### src/rtl/serial_adder.sv
// rtl/serial_adder.sv - multi-cycle CHUNK-per-cycle adder; optional subtract via SERIAL_ADDER_SUB_EN
module serial_adder #(
  parameter int WIDTH = 16,
  parameter int CHUNK = 4
) (
  input  logic             clk,
  input  logic             rst_n,
  input  logic             start_valid,
  output logic             start_ready,
  input  logic [WIDTH-1:0] a,
  input  logic [WIDTH-1:0] b,
  input  logic             cin,
`ifdef SERIAL_ADDER_SUB_EN
  input  logic             sub,
`endif
  output logic             result_valid,
  input  logic             result_ready,
  output logic [WIDTH-1:0] s,
  output logic             cout,
  output logic             ovf
);

  localparam int N  = WIDTH / CHUNK;
  localparam int CW = (N > 1) ? $clog2(N) : 1;

  localparam logic [1:0] IDLE = 2'd0;
  localparam logic [1:0] RUN  = 2'd1;
  localparam logic [1:0] DONE = 2'd2;

  logic [1:0]       state_q, state_d;
  logic [WIDTH-1:0] a_q, a_d;
  logic [WIDTH-1:0] b_q, b_d;
  logic [WIDTH-1:0] s_q, s_d;
  logic             carry_q, carry_d;
  logic [CW-1:0]    cnt_q, cnt_d;
  logic             cout_q, cout_d;
  logic             ovf_q, ovf_d;

  logic [CHUNK:0]       slice;
  logic                 carry_into_msb;
  logic [WIDTH+CHUNK-1:0] s_shift;
  logic                 accept;
  logic [WIDTH-1:0]     b_load;
  logic                 carry_load;

  assign accept = (state_q == IDLE) && start_valid;

`ifdef SERIAL_ADDER_SUB_EN
  // Subtraction is a + ~b + 1; cin is ignored in that mode.
  assign b_load     = sub ? ~b : b;
  assign carry_load = sub ? 1'b1 : cin;
`else
  assign b_load     = b;
  assign carry_load = cin;
`endif

  assign slice = {1'b0, a_q[CHUNK-1:0]} + {1'b0, b_q[CHUNK-1:0]}
               + {{CHUNK{1'b0}}, carry_q};
  // Carry into a bit position is recoverable as a ^ b ^ sum at that position.
  assign carry_into_msb = a_q[CHUNK-1] ^ b_q[CHUNK-1] ^ slice[CHUNK-1];
  assign s_shift = {slice[CHUNK-1:0], s_q};

  always_comb begin
    state_d = state_q;
    a_d     = a_q;
    b_d     = b_q;
    s_d     = s_q;
    carry_d = carry_q;
    cnt_d   = cnt_q;
    cout_d  = cout_q;
    ovf_d   = ovf_q;
    case (state_q)
      IDLE: begin
        if (accept) begin
          a_d     = a;
          b_d     = b_load;
          carry_d = carry_load;
          cnt_d   = '0;
          state_d = RUN;
        end
      end
      RUN: begin
        s_d     = s_shift[WIDTH+CHUNK-1:CHUNK];
        a_d     = a_q >> CHUNK;
        b_d     = b_q >> CHUNK;
        carry_d = slice[CHUNK];
        cnt_d   = cnt_q + CW'(1);
        if (cnt_q == CW'(N - 1)) begin
          cout_d  = slice[CHUNK];
          ovf_d   = carry_into_msb ^ slice[CHUNK];
          state_d = DONE;
        end
      end
      DONE: begin
        if (result_ready) state_d = IDLE;
      end
      default: state_d = IDLE;
    endcase
  end

  always_ff @(posedge clk or negedge rst_n) begin
    if (!rst_n) begin
      state_q <= IDLE;
      a_q     <= '0;
      b_q     <= '0;
      s_q     <= '0;
      carry_q <= 1'b0;
      cnt_q   <= '0;
      cout_q  <= 1'b0;
      ovf_q   <= 1'b0;
    end else begin
      state_q <= state_d;
      a_q     <= a_d;
      b_q     <= b_d;
      s_q     <= s_d;
      carry_q <= carry_d;
      cnt_q   <= cnt_d;
      cout_q  <= cout_d;
      ovf_q   <= ovf_d;
    end
  end

  assign start_ready  = (state_q == IDLE);
  assign result_valid = (state_q == DONE);
  assign s            = s_q;
  assign cout         = cout_q;
  assign ovf          = ovf_q;

endmodule

### config.mk
export PLATFORM = asap7
export DESIGN_NAME = serial_adder
export DESIGN_NICKNAME = d
export VERILOG_FILES = /design/src/rtl/serial_adder.sv
export SDC_FILE = /design/constraint.sdc
export NUM_CORES = 1
export LEC_CHECK = 0
export CAP_MARGIN = 15
export CORE_ASPECT_RATIO = 0.6
export CORE_MARGIN = 1.5
export CORE_UTILIZATION = 60
export CORNER = TC
export DETAILED_ROUTE_END_ITERATION = 16
export DONT_BUFFER_PORTS = 1
export HOLD_SLACK_MARGIN = 10.0
export MAX_ROUTING_LAYER = M5
export PLACE_DENSITY_LB_ADDON = 0.25
export SETUP_SLACK_MARGIN = 50.0
export SLEW_MARGIN = 10
export SYNTH_ARGS = -nofsm -noshare
export SYNTH_HDL_FRONTEND = slang
export SYNTH_SLANG_ARGS = --single-unit
export TNS_END_PERCENT = 10
### constraint.sdc
# times in ps, capacitances in fF
create_clock -name clk -period 930 [get_ports clk]
set_input_delay 93 -clock clk [delete_from_list [all_inputs] [get_ports clk]]
set_output_delay 93 -clock clk [all_outputs]
set_load 3 [all_outputs]
# Word-level counts from Yosys, hierarchy flattened
# Cells that the tools add are included.
# word_totals
reg_bits	55
latchBits	0
ram_bits	0
mem_bits_ro	0
inputBits	37
wordCells	38
n_memories	0
# classes
n_addsub	3
multipliers	0
div_mod_pow	0
order_cmp	0
n_eq_ne	6
n_shift	0
n_mux	12
n_bitwise	3
reduce_logical	6
# op_table
operator	count
case mux 16 bit (2 select lines)	2
2-to-1 mux 16 bit	2
2-to-1 mux 2 bit	4
case mux 2 bit (3 select lines)	1
adder 4 x 4 -> 5 bit	1
adder 5 x 1 -> 5 bit	1
equality test 2 bit, second input constant	2
inequality test 2 x 1 -> 1 bit, second input constant	2
case mux 2 bit (2 select lines)	1
AND reduction 2 bit	2
AND reduction 3 bit	1
XOR 1 bit	3
adder 2 x 1 -> 2 bit, second input constant	1
equality test 2 x 1 -> 1 bit, second input constant	1
logical NOT 2 bit	1
inequality test 2 bit, second input constant	1
case mux 1 bit (2 select lines)	1
nonzero test 2 bit	1
logical AND 1 bit	1
2-to-1 mux 1 bit	1

# Logic depth before layout (Yosys ltp)
# Gate-level depths: netlist (run 1).
# depth
depth_word	4
depth_mapped	9
mapped_depth_nobuf	9

# Worst setup path after synthesis (run 1)
# OpenSTA, ideal clock, no wires.
# synth_timing
path_kind	reg2reg
start	reg b_q[0]
end	reg s_q[15], in the netlist s[15]
setup_ps	19.3
arrival_time_ps	290.0
required_ps	910.7
slack_ps	620.7
path_stages_with_launch	10
path_buffers	0
synth_period_minus_slack_ps	309.3
cell_sequence	DFFASRHQNx1 > INVx1 > FAx1 > INVx1 > FAx1 > FAx1 > XNOR2x2 > XNOR2x2 > AND2x2 > AO21x1
# synth_between
elab_chain_cells	2
# synth_lines
item	line_no	text
from (decl)	32	logic [WIDTH-1:0] b_q, b_d;
from (signal assigned)	105	b_q <= '0;
from (signal assigned)	114	b_q <= b_d;
adder 4 x 4 -> 5 bit	57	assign slice = {1'b0, a_q[CHUNK-1:0]} + {1'b0, b_q[CHUNK-1:0]}
adder 5 x 1 -> 5 bit	58	+ {{CHUNK{1'b0}}, carry_q};
to (signal assigned)	106	s_q <= '0;
to (signal assigned)	115	s_q <= s_d;
to (decl)	33	logic [WIDTH-1:0] s_q, s_d;
# No other way between the ends.
# A chain may end at the register's enable or synchronous reset.

# Worst setup path after layout (run 1)
# layout_timing
start	reg state_q[1]
end	out result_valid
# layout_between
elab_chain_cells	1
# layout_lines
item	line_no	text
from (decl)	30	logic [1:0] state_q, state_d;
from (signal assigned)	112	state_q <= state_d;
equality test 2 bit	124	assign result_valid = (state_q == DONE);
to (decl)	16	output logic result_valid,
# No other way between the ends.

==> flow_summary_export.csv, run 1 <==
group,metric,value,unit
die,die-area,128,um2
final_layout,drive_above_1_share,20.2,%
global_routing,grt_pass1_vias,2415,
synthesis,synth_comb_area_leader,"compound AO/OA/AOI/OAI gates",
sta,hold_slack,31.2,ps
die,die_h,9.39,um
die,ios,57,
power,power.density,9340,mW/mm2
detailed_routing,num_vias,2699,
synthesis,yosys-top-cells-count,"INVx1 (59), DFFASRHQNx1 (55), OR3x1 (37)",
place,place_congestion,0.546,
sta,max_freq,2.81,GHz
hold_path,hold_path_class,"in2reg",
final_layout,diodes,0,
synthesis,syn_avg_cell_area,0.146,um2
run,drv_cap,0,
die,rows,23,
power,vdd_drop_max,4.37,mV
detailed_routing,dr_wl_m3,335,um
clock_tree,cts_hold_buf,1,
synthesis,synthCells,280,
synthesis,synth-seq-cells,55,
setup_path,crit_required,837,ps
power,p_leak,23.8,nW
clock_tree,clk_pin_slew,46,ps
clock_tree,root_buffer,"BUFx2",
setup_path,start_kind,"flip-flop",
synthesis,synthDistinctLibCells,23,
synthesis,synth_compound_area_share,23.1,%
place,placed_cells,363,
clock_tree,htreeDepth,2,
sta,slew_violations,0,
synthesis,yosys-top-cells-area,"DFFASRHQNx1 (51%), OR3x1 (7.9%), AOI21x1 (6.9%), OA211x2 (6.9%), INVx1 (6.3%)",
final_layout,stdcell_count,372,
sta,finalSetupViolCount,0,
detailed_routing,post_drt_wl_per_cell,2.02,um
synthesis,yosys.area_share.adder,2.14,%
synthesis,synth_xor_xnor_area_share,1.18,%
die,start_util,62.1,%
detailed_routing,m4_length,94,um
clock_tree,cts_made_buffers,5,
clock_tree,clock_latency,58,ps
setup_path,critPathMaxFanout,38,
synthesis,netlist_area,40.8,um2
sta,fin_crit,355,ps
clock_tree,cts_setup_buffers,0,
synthesis,synth_top_area_share,51.1,%
sta,finalHoldViolations,0,
detailed_routing,routed_wl,753,um
place,io_buffers,0,
synthesis,ys_warn_count,1,
sta,rsz0062_at_grt,"no",
setup_path,worstSetupEndpointType,"primary output",
detailed_routing,first_pass_iters,4,
detailed_routing,drc,0,
global_routing,globalRouteTotalUtil,9.44,%
sta,max_slew_margin,19.1,%
sta,fin_setup_tns,0,ps
sta,skew,6.18,ps
synthesis,synth_seq_area_share,51.1,%
global_routing,grt_max_degree,56,
clock_tree,cts.repair.resized,0,
synthesis,synth_top_area_cell,"DFFASRHQNx1",
synthesis,ys.flop_type,"DFFASRHQNx1",
final_layout,layout.nets,365,
final_layout,area_delta_synth_final,6.93,%
die,core,65.7,um2
synthesis,synthSimpleGateAreaFrac,11.2,%
synthesis,yosysMostFrequentCell,"INVx1",
clock_tree,cts_tree,"built",
detailed_routing,first_iter_violations,122,
sta,worst_slew_pin_slew,259,ps
detailed_routing,vias_per_cell,7.26,
setup_path,crit_type,"reg2out",
status,status,"completed",
clock_tree,clkSinkCount,55,
detailed_routing,drtAntennaViolNets,0,
global_routing,overflow,0,
setup_path,cp_data_arrival_time,262,ps
die,die_w,13.6,um
global_routing,grt_pass1_wl,1180,um
place,dp_hpwl,532,um
synthesis,async_reset_ff_share,100,%
sta,post-route-period-util,38.2,%
detailed_routing,m2Wirelength,274,um
clock_tree,clock_path_buffers,2,
==> report_power, final <==
| group | total (mW) | internal [mW] | switching [mW] |
|---|---|---|---|
| logic | 0.230 | 0.109 | 0.121 |
| clock network | 0.0327 | 0.0121 | 0.0206 |
| registers | 0.145 | 0.120 | 0.0247 |
| total | 0.408 | 0.241 | 0.167 |
==> cell families after synthesis <==
| group | after synthesis |
|---|---|
| AO/OA/AOI/OAI | 84 |
| other | 1 |
| buffers and inverters | 80 |
| XOR/XNOR | 3 |
| flip-flops | 55 |
| AND/OR/NAND/NOR | 52 |
| adder cells (fa/ha/maj) | 5 |
==> sequential cells by signal, indices dropped and copies added (netlist names) <==
register  cells
a_q          16
b_q          16
carry_q       1
cnt_q         2
cout          1
ovf           1
s            16
state_q       2
==> area by class of cell <==
type                       count  area (um2)
timing repair buffer           3       0.248
inverter                      61        2.73
sequential                    55        20.8
clock buffer                   8       0.714
tap                           46        1.34
multi-input combinational    144        15.4
fill                         346        22.1
tie                           55        2.41
==> layout by cell type (no fill, tap or decap) <==
cell         Yosys  layout
TIEHIx1          1      55
NAND2x1          7       7
OA211x2         24      24
INVx1           59      59
INVx2            1       1
AND2x2           5       5
BUFx3            0       2
OAI21x1          2       2
DFFASRHQNx1     55      55
FAx1             3       3
XNOR2x2          3       3
AO32x1           9       9
BUFx2           16       8
INVx4            1       1
AOI21x1         24      24
OR3x1           37      37
AO21x1           4       4
OR4x1            1       1
MAJx2            2       2
BUFx10           0       1
AND3x1           2       2
AO22x1           2       2
OA21x2          19      19
==> per-stage QoR <==
step / utilization, % / total power, mW / instance area [um2] / setup slack [ps]
3_3_place_gp: 65.2 / 0.373 / 42.9 / 616
5_1_grt: 66.4 / 0.424 / 43.6 / 566
4_1_cts: 66.4 / 0.409 / 43.6 / 580
3_5_place_dp: 65.2 / 0.377 / 42.9 / 607
2_1_floorplan: - / 0.368 / 43.2 / 621
6_report: 66.4 / 0.408 / 43.6 / 575
==> worst max-delay path: stages, from the launching register on <==
cell and delay (ps):
DFFASRHQNx1 101, INVx4 48, AND2x2 46
==> final timing paths <==
check	startpoint	to	slack [ps]	cells past startpoint
setup / recovery	state_q[1]	result_valid	575	2
hold / removal	b[13]	b_q[13]	31	1
setup reg to reg	b_q[0]	s[15]	603	9
hold reg to reg	b_q[4]	b_q[4]	54	1
max in group asynchronous	rst_n	s[3]	797	1
min in group asynchronous	rst_n	b_q[6]	70	1
==> layer usage <==
| metal | up-vias | share of wire (%) | global-route usage, % |
|---|---|---|---|
| M1 | 958 | - | - |
| M2 | 1499 | 36 | 17.9 |
| M3 | 197 | 44 | 12.2 |
| M4 | 45 | 12 | 2.98 |
| M5 | 0 | 6.5 | 2.99 |
| M6 | 0 | 0 | - |
| M7 | - | 0 | - |
(Power assumes the default switching activity.)
==> run 2, diff against run 1 <==
Clock period 930 ps to 370 ps, I/O delays scaled along.
==> flow_summary_export.csv, run 2 (synthesis results as in run 1) <==
group,metric,value,unit
setup_path,r2r_end,"s[15]",
final_layout,fin_area,49.8,um2
clock_tree,cts_tree,"built",
clock_tree,clk_pin_slew,48,ps
setup_path,worstSetupEndpointType,"flip-flop",
sta,hold_slack,11.1,ps
setup_path,critPathMaxFanout,2,
sta,post-route-period-util,85.6,%
status,status,"completed",
detailed_routing,post_drt_wl_per_cell,1.86,um
final_layout,diodes,0,
sta,skew,5.76,ps
place,place_congestion,0.545,
power,p_int,0.640,mW
die,ios,57,
run,drv_cap,0,
clock_tree,cts_made_buffers,5,
die,die_w,13.6,um
hold_path,hold_path_class,"in2reg",
hold_path,holdPathStages,4,
die,core,65.7,um2
die,start_util,62.1,%
detailed_routing,num_vias,3043,
global_routing,overflow,0,
place,io_buffers,0,
detailed_routing,drc,0,
setup_path,crit_type,"reg2reg",
sta,fin_crit,317,ps
setup_path,start_kind,"flip-flop",
clock_tree,root_buffer,"BUFx2",
sta,worst_slew_pin_slew,241,ps
power,seqPwrFrac,33.8,%
final_layout,final_common_cell,"BUFx2",
final_layout,multi_input_area,15.4,um2
sta,fin_setup_tns,0,ps
final_layout,area_delta_synth_final,22.0,%
detailed_routing,first_pass_iters,4,
final_layout,drive_above_1_share,36.4,%
die,die-area,128,um2
sta,max_slew_margin,24.8,%
setup_path,r2r_cells,9,
hold_path,holdPathEnd,"b_q[0]",
clock_tree,clkSinkCount,55,
clock_tree,htreeDepth,2,
sta,rsz0062_at_grt,"yes",
final_layout,ff_latch_area,20.8,um2
global_routing,grt_pass1_wl,1360,um
die,die_h,9.39,um
sta,finalHoldViolations,0,
power,p_leak,30.2,nW
power,clockPowerShare,8.4,%
place,dp_hpwl,508,um
die,rows,23,
global_routing,grt_pass1_vias,2840,
setup_path,cp_data_arrival_time,361,ps
power,vdd_drop_max,11.6,mV
setup_path,crit_required,415,ps
power,power.density,21600,mW/mm2
final_layout,final_cell_mix,"BUFx2 (83), INVx1 (58), DFFASRHQNx1 (55), TIEHIx1 (55), OR3x1 (37)",
final_layout,post-route-util,75.7,%
power,p_sw,0.436,mW
power,netSwitchingFraction,40.5,%
hold_path,hp-start,"b[0]",
place,dpl_cell_area,42.9,um2
detailed_routing,drtAntennaViolNets,0,
clock_tree,clock_path_buffers,2,
clock_tree,clock_latency,59,ps
final_layout,fill_cells,298,
final_layout,layout.nets,446,
setup_path,timing.rr.start,"a_q[0]",
setup_path,ff2ff_setup_slack,53,ps
detailed_routing,routed_wl,842,um
detailed_routing,vias_per_cell,6.72,
global_routing,grt_max_degree,56,
place,placed_cells,363,
sta,max_freq,3.16,GHz
final_layout,stdcell_count,453,
power,p_comb_share,57.8,%
global_routing,globalRouteTotalUtil,10.6,%
detailed_routing,first_iter_violations,97,
sta,finalSetupViolCount,0,
sta,slew_violations,0,
-- run 2: power groups by stage --
stage / registers, mW / clock network, mW / logic (mW)
floorplan: 0.360 / 0 / 0.566
global placement: 0.369 / 0 / 0.569
detailed placement: 0.371 / 0 / 0.576
CTS: 0.363 / 0.0907 / 0.612
global route: 0.369 / 0.0957 / 0.649
finish: 0.364 / 0.0907 / 0.622
-- run 2: worst max-delay path, cell delays in order, from the launching register on --
cell and delay, ps:
DFFASRHQNx1 70, INVx1 19, FAx1 19, INVx1 17, FAx1 31, FAx1 40
XNOR2x2 43, XNOR2x2 28, AND2x2 19, AO21x1 16
-- run 2: worst max-delay path by stage --
stage            from  endpoint  slack (ps)  depth (start not counted)
3_3_place_gp   b_q[0]     s[15]          55                          9
4_1_cts        a_q[0]     s[15]          46                          9
5_1_grt        a_q[0]     s[15]          43                          9
3_5_place_dp   b_q[0]     s[15]          47                          9
6_report       a_q[0]     s[15]          53                          9
2_1_floorplan  b_q[0]     s[15]          61                          9
-- run 2: final cells by class --
type	instances	share of cell area, %
Clock buffer	7	1.49
Clock inverter	1	0.146
Inverter	61	5.51
Multi-Input combinational cell	144	30.8
Sequential cell	55	41.9
Tap cell	46	2.69
Tie cell	55	4.83
Timing Repair Buffer	84	12.6
-- run 2: what timing repair did --
item | 4_1_cts | 5_1_grt
hold endpoints to repair | 89 | 4
setup buffers | 3 | 1
pin swaps | 2 | 2
hold buffers | 74 | 4
endpoints found under the setup margin | 1 | 2
resized for setup | 1 | 0
-- run 2: stage by stage --
stage          worst slack [ps]  power (mW)
6_report                   53.3        1.08
5_1_grt                    42.7        1.11
4_1_cts                    46.4        1.07
3_5_place_dp               46.7       0.947
3_3_place_gp               55.1       0.938
2_1_floorplan              60.7       0.926
-- run 2: metal layers --
metal	wire [um]	vias to the layer above	track usage, %	part of all wire [%]
M7	0	-	-	0
M1	-	1120	-	-
M3	405	257	15.8	48
M6	0	0	-	0
M4	108	44	2.67	13
M5	37	0	2.11	4.4
M2	290	1622	19.4	34
==> run 3, diff against run 2 <==
Settings changed: CORE_UTILIZATION 60 to 55.
==> flow_summary_export.csv, run 3 (synthesis results as in run 1) <==
group,metric,value,unit
setup_path,r2r_end,"s[15]",
final_layout,multi_input_area,15.4,um2
detailed_routing,drc,0,
clock_tree,clkSinkCount,55,
sta,rsz0062_at_grt,"yes",
power,p_sw,0.431,mW
die,die_h,9.67,um
setup_path,timing.rr.start,"a_q[0]",
die,die_w,14.1,um
clock_tree,root_buffer,"BUFx4",
clock_tree,htreeDepth,2,
global_routing,grt_use_m3,13.5,%
sta,max_freq,3.18,GHz
setup_path,crit_slowest_cell,"DFFASRHQNx1",
global_routing,globalRouteTotalUtil,9.44,%
detailed_routing,first_pass_iters,4,
hold_path,hp-start,"a[14]",
global_routing,grt_use_m4,2.41,%
detailed_routing,num_vias,2902,
hold_path,hold_path_class,"in2reg",
sta,skew,3.75,ps
sta,slew_violations,0,
final_layout,post-route-util,66.3,%
hold_path,holdPathStages,3,
die,rows,24,
setup_path,crit_path_frequent_cell,"FAx1",
power,netSwitchingFraction,40.0,%
setup_path,slowest_delay,68,ps
detailed_routing,post_drt_wl_per_cell,1.93,um
sta,worst_slew_pin_slew,254,ps
detailed_routing,routed_wl,818,um
final_layout,diodes,0,
clock_tree,cts.repair.resized,0,
sta,post-route-period-util,85.1,%
sta,finalSetupViolCount,0,
setup_path,r2r_cells,9,
clock_tree,clock_latency,59,ps
place,dp_hpwl,549,um
global_routing,overflow,0,
global_routing,grt_pass1_vias,2633,
hold_path,holdPathEnd,"a_q[14]",
setup_path,start_kind,"flip-flop",
final_layout,fill_cells,397,
power,power.total,1.08,mW
setup_path,worstSetupEndpointType,"flip-flop",
power,p_int,0.645,mW
place,dpl_cell_area,43.0,um2
setup_path,ff2ff_setup_slack,55,ps
die,start_util,56.9,%
run,drv_cap,0,
final_layout,fin_area,47.6,um2
power,power.density,22600,mW/mm2
setup_path,critPathMaxFanout,2,
place,pre_cts_ws,47.9,ps
global_routing,grt_pass1_wl,1270,um
die,ios,57,
place,io_buffers,0,
global_routing,grtUsagem2,17.0,%
detailed_routing,drtAntennaViolNets,0,
final_layout,ff_latch_area,20.8,um2
final_layout,drive_above_1_share,30.9,%
power,p_comb_share,57.3,%
detailed_routing,vias_per_cell,6.84,
setup_path,crit_required,413,ps
die,die-area,137,um2
clock_tree,clock_path_buffers,2,
setup_path,worstPathCellList,"INVx1, FAx1, INVx1, FAx1, FAx1, XNOR2x2, XNOR2x2, AND2x2, AO21x1",
power,vdd_drop_max,8.64,mV
sta,fin_setup_tns,0,ps
sta,fin_crit,315,ps
setup_path,crit_type,"reg2reg",
final_layout,final_cell_mix,"INVx1 (59), DFFASRHQNx1 (55), TIEHIx1 (55), BUFx2 (47), OR3x1 (37)",
final_layout,layout.nets,415,
power,p_leak,28.0,nW
final_layout,final_common_cell,"INVx1",
clock_tree,cts_made_buffers,5,
clock_tree,clk_pin_slew,30,ps
place,place_congestion,0.554,
sta,finalHoldViolations,0,
status,status,"completed",
sta,max_slew_margin,20.8,%
die,core,71.7,um2
clock_tree,cts_tree,"built",
global_routing,grt_max_degree,56,
sta,fin_ws,55.2,ps
global_routing,grt_busiest_layer,"M2",
setup_path,cp_data_arrival_time,358,ps
power,clockPowerShare,8.8,%
final_layout,area_delta_synth_final,16.6,%
detailed_routing,first_iter_violations,86,
power,seqPwrFrac,33.9,%
-- run 3: changes by cell type in the layout (fill, tap and decap cells not counted) --
cell / previous run / this run
INVx1: 58 / 59
BUFx6f: 1 / 0
BUFx8: 1 / 0
BUFx4: 0 / 5
INVx2: 2 / 1
INVx3: 1 / 0
BUFx3: 5 / 8
BUFx2: 83 / 47
-- run 3: timing repair --
action / 4_1_cts / 5_1_grt
endpoints found under the hold margin: 89 / 0
endpoints found under the setup margin: 1 / 2
setup buffers: 3 / 2
pin swaps: 2 / 2
hold buffers: 45 / 0
-- run 3: area by class of cell --
class,instances,area share [%]
timing repair buffer,53,8.37
inverter,61,5.73
tie,55,5.06
multi-input combinational,144,32.3
sequential,55,43.8
clock buffer,8,1.81
tap,48,2.94
-- run 3: worst max-delay path: cells and delay by family, from the launching register on --
family                   cells  cell delay (ps)
flip-flops                   1               68
buffers and inverters        2               37
AND/OR/NAND/NOR              1               19
AO/OA/AOI/OAI                1               16
XOR/XNOR                     2               72
adder cells (fa/ha/maj)      3               87
-- run 3: power groups by stage --
stage / registers (mW) / clock network (mW) / logic [mW]
after floorplan: 0.360 / 0 / 0.566
after global placement: 0.369 / 0 / 0.572
after detailed placement: 0.372 / 0 / 0.579
after CTS: 0.365 / 0.0952 / 0.611
after global routing: 0.370 / 0.0991 / 0.644
final: 0.365 / 0.0949 / 0.616
-- run 3: worst max path at each step --
| stage | start | endpoint | cells past startpoint |
|---|---|---|---|
| after floorplan | b_q[0] | s[15] | 9 |
| after global placement | b_q[0] | s[15] | 9 |
| after detailed placement | b_q[0] | s[15] | 9 |
| after CTS | a_q[0] | s[15] | 9 |
| after global routing | b_q[0] | s[15] | 9 |
| final | a_q[0] | s[15] | 9 |
-- run 3: per-layer routing --
metal / part of all wire (%) / routed length (um)
M7: 0 / 0
M6: 0 / 0
M5: 6.5 / 53
M4: 12 / 96
M3: 46 / 373
M2: 36 / 294
-- run 3: metrics by stage --
step	instances	hold slack [ps]
2_1_floorplan	334	15.8
3_3_place_gp	366	17.1
3_5_place_dp	366	17.0
4_1_cts	422	12.1
5_1_grt	424	11.2
6_report	424	12.2
